==> src/rtl/i2s_rx_multichannel.sv <==
// rtl/i2s_rx_multichannel.sv - multi-line I2S receiver sharing one word-select
//
// Deserialises NUM_LINES serial data lines on the bit clock. Each slot is captured
// MSB-first and truncated to SAMPLE_BITS. A left slot followed by a right slot,
// both exactly SLOT_BITS long, is published on the falling ws edge that closes the
// right slot. Slots of the wrong length raise frame_error and force a resync.
//
// Ports:
//   clk          bit clock, all logic on posedge
//   reset        synchronous, active-high
//   ws           word select (0 = left, 1 = right)
//   data_in      serial data, bit i = line i
//   left_out     published left samples, line i at [i*SAMPLE_BITS +: SAMPLE_BITS]
//   right_out    published right samples, same packing
//   sample_valid one-cycle pulse when left_out/right_out update
//   frame_error  one-cycle pulse when a tracked slot had the wrong length
module i2s_rx_multichannel #(
  parameter int NUM_LINES   = 2,
  parameter int SAMPLE_BITS = 8,
  parameter int SLOT_BITS   = 32,
  parameter int DELAY       = 1
) (
  input  logic                             clk,
  input  logic                             reset,
  input  logic                             ws,
  input  logic [NUM_LINES-1:0]             data_in,
  output logic [NUM_LINES*SAMPLE_BITS-1:0] left_out,
  output logic [NUM_LINES*SAMPLE_BITS-1:0] right_out,
  output logic                             sample_valid,
  output logic                             frame_error
);

  // slot_cnt saturates at SLOT_BITS+1 and slot_pos can reach one more than that
  localparam int CW       = $clog2(SLOT_BITS + 3);
  localparam int LAST_POS = DELAY + SAMPLE_BITS - 1;

  typedef enum logic [1:0] {SYNC, CAPTURE, HOLD} state_t;

  state_t                 state;
  logic                   prev_ws;
  logic                   primed;
  logic                   chan;      // channel of the slot in progress, 0 = left
  logic [CW-1:0]          slot_cnt;
  logic [SAMPLE_BITS-1:0] sh_l [NUM_LINES];
  logic [SAMPLE_BITS-1:0] sh_r [NUM_LINES];

  logic          edge_det;
  logic          len_ok;
  logic          start_slot;
  logic          cap_en;
  logic          cap_chan;
  logic          cap_last;
  logic [CW-1:0] slot_pos;

  always_comb begin
    edge_det = primed && (ws != prev_ws);
    // slot_cnt lags the slot position by one, so a full slot closes at SLOT_BITS-1
    len_ok   = (slot_cnt == CW'(SLOT_BITS - 1));
    slot_pos = edge_det ? '0 : slot_cnt + 1'b1;
    // a slot is tracked from every falling edge, and from a rising edge that
    // cleanly closes a tracked left slot
    start_slot = edge_det && (!ws || ((state != SYNC) && len_ok));
    cap_chan   = edge_det ? ws : chan;
    // left-justified mode takes the MSB in the edge cycle itself
    cap_en     = (start_slot && (DELAY == 0)) || (!edge_det && (state == CAPTURE));
    cap_last   = (slot_pos == CW'(LAST_POS));
  end

  always_ff @(posedge clk) begin
    if (reset) begin
      state        <= SYNC;
      prev_ws      <= 1'b0;
      primed       <= 1'b0;
      chan         <= 1'b0;
      slot_cnt     <= '0;
      left_out     <= '0;
      right_out    <= '0;
      sample_valid <= 1'b0;
      frame_error  <= 1'b0;
      for (int i = 0; i < NUM_LINES; i++) begin
        sh_l[i] <= '0;
        sh_r[i] <= '0;
      end
    end else begin
      prev_ws      <= ws;
      primed       <= 1'b1;
      sample_valid <= 1'b0;
      frame_error  <= 1'b0;

      if (edge_det) begin
        slot_cnt <= '0;
      end else if (slot_cnt != CW'(SLOT_BITS + 1)) begin
        slot_cnt <= slot_cnt + 1'b1;
      end

      // length checks apply only to slots we were tracking
      if (edge_det && (state != SYNC)) begin
        if (!len_ok) begin
          frame_error <= 1'b1;
        end else if (!ws) begin
          for (int i = 0; i < NUM_LINES; i++) begin
            left_out[i*SAMPLE_BITS +: SAMPLE_BITS]  <= sh_l[i];
            right_out[i*SAMPLE_BITS +: SAMPLE_BITS] <= sh_r[i];
          end
          sample_valid <= 1'b1;
        end
      end

      if (start_slot) begin
        chan  <= ws;
        state <= CAPTURE;
      end else if (edge_det && (state != SYNC)) begin
        state <= SYNC;
      end

      if (cap_en) begin
        for (int i = 0; i < NUM_LINES; i++) begin
          if (cap_chan) begin
            sh_r[i] <= (sh_r[i] << 1) | SAMPLE_BITS'(data_in[i]);
          end else begin
            sh_l[i] <= (sh_l[i] << 1) | SAMPLE_BITS'(data_in[i]);
          end
        end
        if (cap_last) begin
          state <= HOLD;
        end
      end
    end
  end

endmodule
==> config.mk <==
export PLATFORM = ihp-sg13g2
export DESIGN_NAME = i2s_rx_multichannel
export DESIGN_NICKNAME = d
export VERILOG_FILES = /design/src/rtl/i2s_rx_multichannel.sv
export SDC_FILE = /design/constraint.sdc
export NUM_CORES = 1
export LEC_CHECK = 0
export ABC_AREA = 1
export BUFFER_PORTS_ARGS = -buffer_cell sg13g2_buf_2
export CAP_MARGIN = 20
export CORE_MARGIN = 25
export CORE_UTILIZATION = 51
export CTS_CLUSTER_DIAMETER = 60
export DETAILED_ROUTE_END_ITERATION = 16
export MAX_ROUTING_LAYER = Metal4
export PLACE_DENSITY_LB_ADDON = 0.2
export SYNTH_ARGS = -nofsm -noshare
export SYNTH_HDL_FRONTEND = slang
export SYNTH_SLANG_ARGS = --single-unit
==> constraint.sdc <==
create_clock -name clk -period 3.45 [get_ports clk]
set_input_delay 0.1725 -clock clk [delete_from_list [all_inputs] [get_ports clk]]
set_output_delay 0.1725 -clock clk [all_outputs]
set_load 0.005 [all_outputs]
# Word-level counts from Yosys, hierarchy flattened

Memories as Yosys holds them, arrays and structs flattened.
Index checks and enable logic that the tools add are counted.

Flip-flop bits (word level): 45
Memory bits (writable): 32
Bits of input ports: 5
Output and inout bits: 34
Logic and storage cells: 64
Memories: 2

$add $sub $neg: 1
Equal/unequal tests: 5
Muxes and demuxes: 23
Bitwise logic cells: 11
Reduce and logical (&&, ||, !) cells: 13

Memory list:

| memory | depth | bits a word | read ports | clocked after memory_dff | wr ports | line | source |
|---|---|---|---|---|---|---|---|
| sh_l   | 2     | 8           | 2          | 0                        | 2        | 44   | `logic [SAMPLE_BITS-1:0] sh_l [NUM_LINES];` |
| sh_r   | 2     | 8           | 2          | 0                        | 2        | 45   | `logic [SAMPLE_BITS-1:0] sh_r [NUM_LINES];` |

Operator list:

| kind                  | count |
|---|---|
| $mux W8               | 4 |
| $or A8 B1 Y8          | 4 |
| $mux W1               | 14 |
| $mux W2               | 4 |
| $add A6 B1 Y6 const B | 1 |
| $eq A6 B4 Y1 const B  | 1 |
| $eq A6 B5 Y1 const B  | 1 |
| $mux W6               | 1 |
| $ne A6 B6 Y1 const B  | 1 |
| $logic_and A1 B1 Y1   | 5 |
| $or A1 B1 Y1          | 4 |
| $reduce_or A2 Y1      | 2 |
| $not A1 Y1            | 3 |
| $reduce_and A3 Y1     | 1 |
| $reduce_or A3 Y1      | 1 |
| $eq A2 B1 Y1 const B  | 1 |
| $logic_not A1 Y1      | 2 |
| $reduce_bool A2 Y1    | 1 |
| $logic_or A1 B1 Y1    | 1 |
| $ne A1 B1 Y1          | 1 |

# Logic depth before layout (Yosys ltp)

Gate-level depths: netlist of the first run.

Depth in word-level cells: 8
Depth in mapped cells: 9
Gate-level depth less buffers: 8

# Worst setup path after synthesis of the first run

OpenSTA, ideal clock, no wires.

Path type: register to register
Start point: register slot_cnt[0]
End point: register left_out[1], read port of sh_l
Setup time: 118 ps
Arrival time: 1019 ps
Required time: 3332 ps
Setup slack: 2313 ps
Cell stages (with the launch flop): 8
Path buffers: 1
Clock period less this slack: 1137 ps
Path through: dfrbpq_1 nand2_2 nor3_2 nand3_1 nor3_2 buf_8 nand3_1 nand2_1

Word-level cells in the longest chain between the ends: 2

RTL lines:

| what                        | line | source |
|---|---|---|
| start: declaration          | 43   | `logic [CW-1:0] slot_cnt;` |
| start signal: assignment    | 93   | `slot_cnt <= slot_cnt + 1'b1;` |
| $eq A6 B5 Y1                | 58   | `len_ok = (slot_cnt == CW'(SLOT_BITS - 1));` |
| $reduce_and A3 Y1 (no line) | --   |  |
| end: declaration            | 27   | `output logic [NUM_LINES*SAMPLE_BITS-1:0] left_out,` |

Every way passes these cells.
A chain may end at the register's enable or synchronous reset.

# Worst setup path in the final report of the first run

Ends and elaborated chain as after synthesis.

==> results by group, run 1 <==
Status
  – Outcome: finished with violations
  – Failing checks: fanout limit

Power and ir drop
  – Clk pwr share: 31.4%
  – Sw Share: 14.14%
  – Peak supply drop: 2.567 mV
  – Combinational Power Share: 2.3%
  – P_leak: 0.2866 uW
  – PD cells: 245.9 nW/um2
  – Internal Pwr Total: 1572 uW
  – Switching pwr: 258.8 uW
  – Flop pwr share: 66.3%

Finish
  – Fraction of layout cells with a size suffix above 1: 12.80%
  – Area of the multi-input gates: 2047 um2
  – Area grow syn2layout: 22.00%
  – Register area: 3772 um2
  – Fillers: 589
  – Ant diodes: 0
  – Layout net count: 504

CTS
  – TritonCTS clock tree: built
  – Worst-Skew Late Latency: 0.33 ns
  – Post-CTS setup buffers: 0
  – H-tree depth: 4
  – CTS Buf Count: 17
  – Hold_buf cts: 1
  – Root Buffer: buf_4
  – TritonCTS sink count: 77
  – Clock transition at path regs: 0.03 ns
  – # resized after CTS: 0
  – Max clock buf depth: 2

Placement
  – DP Wirelength: 7730 um
  – GP Congestion: 0.5746
  – I/O Buffers: 38
  – Place WS: 1.940 ns

Global routing
  – Largest net degree at the start of global routing: 17
  – First-pass GRT wire length: 16540 um
  – Gr ovfl total: 0
  – Total global-route track usage: 7.828%
  – Number of global-route vias before repair: 2641
  – Initial antenna violation count: 0

Logic synthesis
  – Synth Register Bits: 77
  – Mapped Area: 6102 um2
  – Yosys top cell area share: 61.82%
  – Syn Area/Cell: 17.24 um2
  – Synth area leaders: dfrbpq_1 62%, nand3_1 15%, nand2_1 12%, buf_1 1.5%, nor2_1 1.4%
  – Sequential-to-total area share from yosys stat: 61.82%
  – Count leader, synth: nand2_1
  – Commonest cells in the netlist: 105 x nand2_1, 100 x nand3_1, 77 x dfrbpq_1
  – Gate Count Post-Synth: 354
  – Yosys warning count: 1
  – Top FF cell, synth: dfrbpq_1
  – Synth cell types: 19
  – Most area-hungry cell type in the Yosys netlist: dfrbpq_1

Critical path
  – Critical Path Sink Type: flop
  – CP Data Required Time: 3.66 ns
  – Maximum net fanout on the critical path: 8
  – WP data arrival: 1.71 ns
  – Register-to-Register Path Depth: 8
  – Crit Reg-Reg Endpoint: left_out[1]
  – Crit path launch type: flop
  – Critical path type: flop to flop
  – Setup slack, reg-to-reg: 1.95 ns
  – Critical R2R Launch: slot_cnt[0]

Die
  – Die height: 159.4 um
  – Die X: 159.4 um
  – Site Rows: 28
  – Die area: 25400 um2
  – Io pins: 39
  – Area of the core: 11480 um2
  – Initial Util: 53.14%
  – Tapcells: 0

STA
  – Unrepaired setup endpoints after global routing: false
  – Setup TNS: 0 ns
  – Setup ws final: 1.949 ns
  – Skew final: 0.005715 ns
  – Slew @ Worst Pin: 0.2163 ns
  – Max-fanout violation count: 1
  – Final worst path period share: 43.49%
  – Slew margin rel.: 91.38%
  – Fmax: 0.6664 GHz
  – Tmin final: 1.501 ns
  – Setup Viol. Count Final: 0
  – Final Slew Violations: 0
  – Final hold violation count: 0

Routing
  – Routed vias/inst: 5.158
  – DRT antenna net count: 0
  – Router iterations before antenna repair: 4
  – Remaining DRCs: 0
  – Post-Route WL: 9897 um
  – Vias: 2579
  – Post-DR wirelength/cell: 19.79 um
  – DR iter-0 viols: 152

Worst hold path
  – Hold depth: 3
  – Hold path startpoint: data_in[1]
  – Hold Path Class: primary input to flop
  – Hold EP: sh_l[0][8]

Flow run
  – Max-Cap Viols: 0
-- metal layers --
metal   vias up  wire [um]  GRT usage (%)
Metal1     1456          -              -
Metal4        0        282              0
Metal2     1076       5683          15.20
Metal3       47       3931          8.181
Metal5        -          0              -
-- state kept, by name (all words and copies together) (netlist names) --
name,count
left_out,16
sh_l,16
prev_ws,1
slot_cnt,6
frame_error,1
sh_r,16
state,2
sample_valid,1
chan,1
right_out,16
primed,1
-- logic make-up after synthesis --
kind of cell / synth area share, %
AO/OA/AOI/OAI: 1.665
XOR/XNOR: 0.2379
buffers and inverters: 4.520
flip-flops: 61.82
other: 0.1189
AND/OR/NAND/NOR: 31.64
-- cells in the final DEF (no fill, tap or decap), drive strengths merged --
cell type	n
dlygate4sd3	1
xnor2	1
a21oi	8
inv	15
nand2b	2
tiehi	77
a21o	1
nand4	1
nor2b	2
buf	87
nor3	8
nand3	100
dfrbpq	77
nand2	108
nor2	12
-- power by group through the flow --
stage          clock (uW)  sequential [uW]  combinational [uW]
2_1_floorplan           0             1230                29.7
3_3_place_gp            0             1230                40.1
3_5_place_dp            0             1230                40.8
4_1_cts               587             1210                41.7
5_1_grt               625             1210                49.8
6_report              575             1210                43.0
-- worst max path at each step --
| stage | slack (ns) | cells past startpoint | startpoint | end |
|---|---|---|---|---|
| after floorplan | 2.31 | 7 | slot_cnt[0] | left_out[1] |
| after global placement | 1.98 | 10 | ws | right_out[14] |
| after detailed placement | 1.94 | 10 | ws | left_out[1] |
| after CTS | 1.94 | 8 | slot_cnt[0] | left_out[1] |
| after global routing | 1.75 | 8 | slot_cnt[2] | right_out[9] |
| final | 1.95 | 8 | slot_cnt[0] | left_out[1] |
-- per-stage QoR --
| stage | hold WS (ns) | utilization (%) | power, uW | area (um2) | std cells |
|---|---|---|---|---|---|
| floorplan | 0.2661 | - | 1255 | 6653 | 430 |
| global placement | 0.2775 | 61.14 | 1266 | 7020 | 479 |
| detailed placement | 0.2786 | 61.14 | 1267 | 7020 | 479 |
| CTS | 0.02374 | 64.84 | 1842 | 7444 | 500 |
| global route | 0.01052 | 64.84 | 1887 | 7444 | 500 |
| finish | 0.03558 | 64.84 | 1831 | 7444 | 500 |
-- cell type report --
class | instances | area share, %
clock buffer | 17 | 5.264
clock inverter | 3 | 0.2194
inverter | 12 | 0.8774
multi-input combinational | 243 | 27.49
sequential | 77 | 50.67
tie | 77 | 7.507
timing repair buffer | 71 | 7.970
-- worst max-delay path, stage by stage (launching register included) --
cell	delay (ns)
dfrbpq_1	0.21
nand2_2	0.07
nor3_2	0.13
nand3_1	0.19
nor3_2	0.22
buf_1	0.20
buf_1	0.20
nand3_1	0.10
nand2_1	0.06
Power figures use the tool's default switching activity.
==> inputs of run 2 (changes only) <==
Settings changed: ABC_AREA 1 to 0.
Clock period 3.45 ns to 1.4 ns, I/O delays scaled along.
==> run 2 against run 1 <==
Compared with the run above: the flow still finishes with violations (fanout limit); power is 150% higher; area after synthesis up 2.2%; non-clock buffer count shrank 9; sequential share of layout area decreased by 0.73 points; first-iteration DRC count is 39% lower; clock power grew 150%; die area increased by 1.5%.
==> results by group, run 2 <==
Logic synthesis
  – Synth Register Bits: 77 (unchanged)
  – Synth cell types: 26 (+7)
  – Commonest cells in the netlist: 77 x dfrbpq_1, 68 x nor2b_1, 64 x mux2_1
  – Yosys top cell area share: 60.51% (-1.3 points)
  – Yosys warning count: 1 (unchanged)
  – Count leader, synth: dfrbpq_1
  – Sequential-to-total area share from yosys stat: 60.51% (-1.3 points)
  – Top FF cell, synth: dfrbpq_1
  – Most area-hungry cell type in the Yosys netlist: dfrbpq_1
  – Mapped Area: 6234 um2 (+2.2%)
  – Gate Count Post-Synth: 278 (-21%)
  – Synth area leaders: dfrbpq_1 61%, mux2_1 19%, nor2b_1 9.9%, buf_8 1.1%, buf_1 1.0%
  – Syn Area/Cell: 22.43 um2 (+30%)

STA
  – Setup Viol. Count Final: 0 (unchanged)
  – Final worst path period share: 91.71% (+48 points)
  – Max-fanout violation count: 1 (unchanged)
  – Setup TNS: 0 ns (unchanged)
  – Final hold violation count: 0 (unchanged)
  – Slew margin rel.: 91.54% (+0.17 points)
  – Unrepaired setup endpoints after global routing: false
  – Tmin final: 1.284 ns (-0.2166 ns)
  – Final Slew Violations: 0 (unchanged)
  – Slew @ Worst Pin: 0.2121 ns (-0.004198 ns)
  – Fmax: 0.7788 GHz (+17%)
  – Skew final: 0.004641 ns (-0.001074 ns)

Global routing
  – Metal2 usage: 12.67% (-2.5 points)
  – Number of global-route vias before repair: 2352 (-11%)
  – Gr ovfl total: 0 (unchanged)
  – Initial antenna violation count: 0 (unchanged)
  – Metal3 Use GR: 8.135% (-0.046 points)
  – Global Route Metal4 Usage: 0.05216% (+0.052 points)
  – Most used routing layer in global routing: Metal2
  – Largest net degree at the start of global routing: 17 (unchanged)
  – Total global-route track usage: 7.059% (-0.77 points)
  – First-pass GRT wire length: 14620 um (-12%)

CTS
  – Hold_buf cts: 1 (unchanged)
  – # resized after CTS: 0 (unchanged)
  – Clock transition at path regs: 0.03 ns (about the same)
  – Root Buffer: buf_4
  – TritonCTS sink count: 77 (unchanged)
  – TritonCTS clock tree: built
  – Post-CTS setup buffers: 0 (unchanged)
  – CTS Buf Count: 17 (unchanged)
  – Worst-Skew Late Latency: 0.34 ns (about the same)
  – H-tree depth: 4 (unchanged)
  – Max clock buf depth: 2 (unchanged)

Worst hold path
  – Hold EP: sh_l[0][8]
  – Hold depth: 3 (unchanged)
  – Hold Path Class: primary input to flop
  – Hold path startpoint: data_in[1]

Critical path
  – Critical R2R Launch: slot_cnt[0]
  – Maximum net fanout on the critical path: 8 (unchanged)
  – Crit path launch type: flop
  – WP data arrival: 1.50 ns (-0.21 ns)
  – Crit Reg-Reg Endpoint: left_out[12]
  – Setup slack, reg-to-reg: 0.12 ns (-1.83 ns)
  – Critical path type: flop to flop
  – Register-to-Register Path Depth: 6 (-2)
  – Critical Path Sink Type: flop
  – CP Data Required Time: 1.62 ns (-2.04 ns)

Power and ir drop
  – P_leak: 0.2991 uW (+4.4%)
  – Peak supply drop: 5.186 mV (+100%)
  – PD cells: 597.3 nW/um2 (+140%)

Routing
  – Vias: 2127 (-18%)
  – Post-Route WL: 8924 um (-9.8%)
  – Routed vias/inst: 5.076 (-1.6%)
  – DR iter-0 viols: 92 (-39%)
  – Remaining DRCs: 0 (unchanged)
  – Router iterations before antenna repair: 4 (unchanged)
  – Post-DR wirelength/cell: 21.30 um (+7.6%)
  – DRT antenna net count: 0 (unchanged)

Finish
  – Fraction of layout cells with a size suffix above 1: 14.32% (+1.5 points)
  – Final Non-Filler Cells: 419 (-16%)
  – Area grow syn2layout: 21.16%
  – Most frequent cells in the layout: 77 x dfrbpq_1, 77 x tiehi, 68 x nor2b_1
  – Ant diodes: 0 (unchanged)
  – Layout net count: 423 (-16%)
  – Area of the multi-input gates: 2246 um2 (+9.8%)
  – Fillers: 555 (-5.8%)
  – Register area: 3772 um2 (unchanged)

Status
  – Failing checks: fanout limit
  – Outcome: finished with violations

Placement
  – Placed Cells: 398 (-17%)
  – GP Congestion: 0.6114 (+6.4%)
  – DP Wirelength: 6913 um (-11%)
  – I/O Buffers: 38 (unchanged)

Die
  – Area of the core: 11630 um2 (+1.3%)
  – Initial Util: 53.59% (+0.44 points)
  – Io pins: 39 (unchanged)
  – Die area: 25780 um2 (+1.5%)
  – Die X: 160.6 um (+0.74%)
  – Die height: 160.6 um (+0.74%)
  – Tapcells: 0 (unchanged)
  – Site Rows: 28 (unchanged)

Flow run
  – Max-Cap Viols: 0 (unchanged)
==> run 2: changes by cell type after synthesis, moves of 3 or more <==
cell | before | now
mux2_1 | 0 | 64
nand2_1 | 105 | 2
nor2_1 | 12 | 9
buf_1 | 13 | 9
a21oi_2 | 3 | 0
nor2b_1 | 2 | 68
and2_1 | 0 | 3
nor3_1 | 5 | 1
xor2_1 | 0 | 4
nand3_1 | 100 | 2
nand2_2 | 3 | 0
inv_1 | 12 | 4
nand4_1 | 1 | 4
==> run 2: worst max-delay path by stage <==
stage / end / slack, ns / start
after floorplan: left_out[10] / 0.27 / slot_cnt[0]
after global placement: sh_l[0][3] / 0.19 / prev_ws
after detailed placement: left_out[12] / 0.14 / slot_cnt[0]
after CTS: left_out[12] / 0.12 / slot_cnt[0]
after global routing: left_out[12] / 0.02 / slot_cnt[0]
final: left_out[12] / 0.12 / slot_cnt[0]
==> run 2: logic make-up after synthesis <==
| group | after synthesis | share of synthesized area [%] |
|---|---|---|
| buffers and inverters | 21 | 3.347 |
| AO/OA/AOI/OAI | 11 | 1.746 |
| AND/OR/NAND/NOR | 99 | 14.49 |
| XOR/XNOR | 5 | 1.164 |
| multiplexers | 64 | 18.63 |
| flip-flops | 77 | 60.51 |
| other | 1 | 0.1164 |
==> run 2: where the power goes <==
group	switching, uW	internal, uW
clock network	553	867
logic	65.3	31.0
registers	7.80	2990
total	626	3890
==> run 2: routing by layer <==
metal | share of wire (%) | routed length [um]
Metal5 | 0 | 0
Metal4 | 1.7 | 149
Metal3 | 44 | 3913
Metal2 | 54 | 4861
==> run 2: layout make-up <==
class | count | share of cell area, %
inverters | 4 | 0.2883
repair buffers | 62 | 7.230
clock buffers | 17 | 5.189
tie cells | 77 | 7.399
flip-flops and latches | 77 | 49.94
clock inverters | 3 | 0.2162
multi-input cells | 179 | 29.74
==> run 2: worst max-delay path, cell delays in order (launching register included) <==
cell,delay (ns)
dfrbpq_1,0.23
nand3_1,0.14
nor3_2,0.15
nand4_1,0.18
buf_4,0.15
buf_1,0.15
mux2_1,0.16
==> run 2: per-stage QoR <==
step	power, uW	hold WS (ns)	cell area, um2	util, %	worst slack (ns)
floorplan	3093	0.1601	6786	-	0.2730
global placement	3116	0.2917	7129	61.28	0.1877
detailed placement	3117	0.2916	7129	61.28	0.1360
CTS	4542	0.01590	7553	64.93	0.1193
global route	4643	0.01201	7553	64.93	0.02077
finish	4512	0.02186	7553	64.93	0.1160
==> inputs of run 3 (changes only) <==
Settings changed: CORE_ASPECT_RATIO from default to 1.5.
==> run 3 against run 2 <==
Compared with the run above: the flow still finishes with violations (fanout limit); fmax increased by 0.69%; first-iteration DRC count decreased by 8.7%; clock-buffer cell count unchanged; power decreased by 0.15%; cell area increased by 0.58%; utilization decreased by 0.95 points; combinational power increased by 2%; critical endpoint is now right_out[15]; highest routed layer unchanged.
==> results by group, run 3 (synthesis results as in run 2) <==
Critical path
  – Crit-path leading delay family: simple AND/OR/NAND/NOR gates
  – Cells along the critical path: nand2_1 > nor3_2 > nand4_1 > buf_4 > buf_2 > mux2_1
  – WP data arrival: 1.48 ns (-0.02 ns)
  – Worst path max stage delay: 0.24 ns (about the same)
  – CP Data Required Time: 1.61 ns (about the same)
  – Buf/Inv on CP: 2 (unchanged)
  – Critical path type: flop to flop
  – Slowest CP cell: dfrbpq_1
  – Crit path launch type: flop
  – Critical Path Sink Type: flop
  – Maximum net fanout on the critical path: 8 (unchanged)

Finish
  – Ant diodes: 0 (unchanged)
  – Most frequent cells in the layout: 77 x dfrbpq_1, 77 x tiehi, 68 x nor2b_1
  – Area grow syn2layout: 21.86%
  – Design Area, Final: 7597 um2 (+0.58%)
  – Fillers: 596 (+7.4%)
  – Fraction of layout cells with a size suffix above 1: 14.89% (+0.57 points)
  – Layout net count: 427 (+0.95%)
  – Final Non-Filler Cells: 423 (+0.95%)
  – Core Util, Final: 63.97% (-0.95 points)

STA
  – Slew margin rel.: 91.08% (-0.46 points)
  – Max-fanout violation count: 1 (unchanged)
  – Slew @ Worst Pin: 0.2236 ns (+0.01155 ns)
  – Unrepaired setup endpoints after global routing: false
  – Setup Viol. Count Final: 0 (unchanged)
  – Skew final: 0.004391 ns (-0.0002503 ns)
  – Setup TNS: 0 ns (unchanged)
  – Tmin final: 1.275 ns (-0.008786 ns)
  – Fmax: 0.7842 GHz (+0.69%)
  – Final hold violation count: 0 (unchanged)
  – Final worst path period share: 91.09% (-0.63 points)
  – Final Slew Violations: 0 (unchanged)

Routing
  – Vias: 2142 (+0.71%)
  – DR iter-0 viols: 84 (-8.7%)
  – Post-DR wirelength/cell: 21.18 um (-0.56%)
  – Post-Route WL: 8959 um (+0.39%)
  – Router iterations before antenna repair: 4 (unchanged)
  – DRT antenna net count: 0 (unchanged)
  – Remaining DRCs: 0 (unchanged)
  – Routed vias/inst: 5.064 (-0.25%)

Die
  – Initial Util: 52.50% (-1.1 points)
  – Io pins: 39 (unchanged)
  – Die X: 140.3 um (-13%)
  – Tapcells: 0 (unchanged)
  – Die area: 26010 um2 (+0.89%)
  – Area of the core: 11880 um2 (+2.1%)
  – Die height: 185.4 um (+15%)
  – Site Rows: 35 (+25%)

Placement
  – Dpl cell area: 7156 um2 (+0.38%)
  – Placed Cells: 401 (+0.75%)
  – DP Wirelength: 6871 um (-0.61%)
  – I/O Buffers: 38 (unchanged)
  – GP Congestion: 0.5995 (-1.9%)

Power and ir drop
  – Peak supply drop: 5.023 mV (-3.1%)
  – P_leak: 0.3071 uW (+2.7%)
  – Internal Pwr Total: 3888 uW (about the same)
  – Overall power: 4505 uW (-0.15%)
  – Clk pwr share: 31.3% (-0.2 points)
  – Combinational Power Share: 2.2% (about the same)
  – PD cells: 593.0 nW/um2 (-0.72%)
  – Flop pwr share: 66.5% (about the same)
  – Sw Share: 13.69% (-0.18 points)
  – Switching pwr: 616.9 uW (-1.5%)

Global routing
  – Number of global-route vias before repair: 2318 (-1.4%)
  – Total global-route track usage: 7.142% (+0.084 points)
  – First-pass GRT wire length: 14510 um (-0.79%)
  – Largest net degree at the start of global routing: 17 (unchanged)
  – Gr ovfl total: 0 (unchanged)
  – Initial antenna violation count: 0 (unchanged)

CTS
  – Clock transition at path regs: 0.03 ns (about the same)
  – Max clock buf depth: 2 (unchanged)
  – TritonCTS sink count: 77 (unchanged)
  – Root Buffer: buf_4
  – H-tree depth: 4 (unchanged)
  – Worst-Skew Late Latency: 0.33 ns (about the same)
  – CTS Buf Count: 17 (unchanged)
  – TritonCTS clock tree: built
  – Post-CTS setup buffers: 0 (unchanged)
  – # resized after CTS: 0 (unchanged)

Status
  – Outcome: finished with violations
  – Failing checks: fanout limit

Flow run
  – Max-Cap Viols: 0 (unchanged)

Worst hold path
  – Hold Path Class: primary input to flop
==> run 3: cell types whose count changed in the layout (fill, tap and decap cells not counted), sizes merged <==
cell         previous run  this run
buf                    78        81
dlygate4sd3             1         2
==> run 3: layout make-up <==
cell class / count / area [um2] / area share [%]
Sequential cell: 77 / 3772 / 49.65
Multi-Input combinational cell: 179 / 2246 / 29.57
Clock buffer: 17 / 391.9 / 5.159
Tie cell: 77 / 558.8 / 7.356
Inverter: 4 / 21.77 / 0.2866
Clock inverter: 3 / 16.33 / 0.2150
Timing Repair Buffer: 66 / 589.7 / 7.762
==> run 3: path summary, 6_finish.rpt <==
kind / startpoint / to / slack (ns) / cells after the start
hold / removal: data_in[0] / sh_l[0][0] / 0.02 / 3
setup / recovery: slot_cnt[3] / right_out[15] / 0.12 / 6
hold reg to reg: state[1] / state[1] / 0.32 / 2
setup reg to reg: slot_cnt[3] / right_out[15] / 0.12 / 6
==> run 3: tightest hold or removal path: stages <==
cell and delay, ns:
buf_2 0.06, nor2b_1 0.08, mux2_1 0.11
==> run 3: stage by stage <==
stage / worst slack (ns) / hold WS (ns)
after CTS: 0.1129 / 0.005397
after floorplan: 0.2730 / 0.1601
after global placement: 0.1864 / 0.2667
after global routing: 0.02977 / 0.0006551
final: 0.1248 / 0.01676
after detailed placement: 0.1325 / 0.2734
==> run 3: what timing repair did <==
| item | in CTS | in global routing |
|---|---|---|
| endpoints found under the hold margin | 2 | 0 |
| hold buffers | 2 | 0 |
| setup endpoints to repair | 0 | 0 |
==> run 3: layer usage <==
metal,wire length [um],GRT usage [%],up-vias
Metal5,0,-,-
Metal4,318,0.3960,0
Metal3,3526,7.097,41
Metal2,5114,13.95,893
Metal1,-,-,1208
==> run 3: power by group through the flow <==
stage	sequential (uW)	combinational [uW]	clock [uW]
3_5_place_dp	3030	91.7	0
6_report	3000	98.1	1410
2_1_floorplan	3020	70.0	0
4_1_cts	2990	95.5	1450
5_1_grt	2990	112	1540
3_3_place_gp	3030	90.6	0
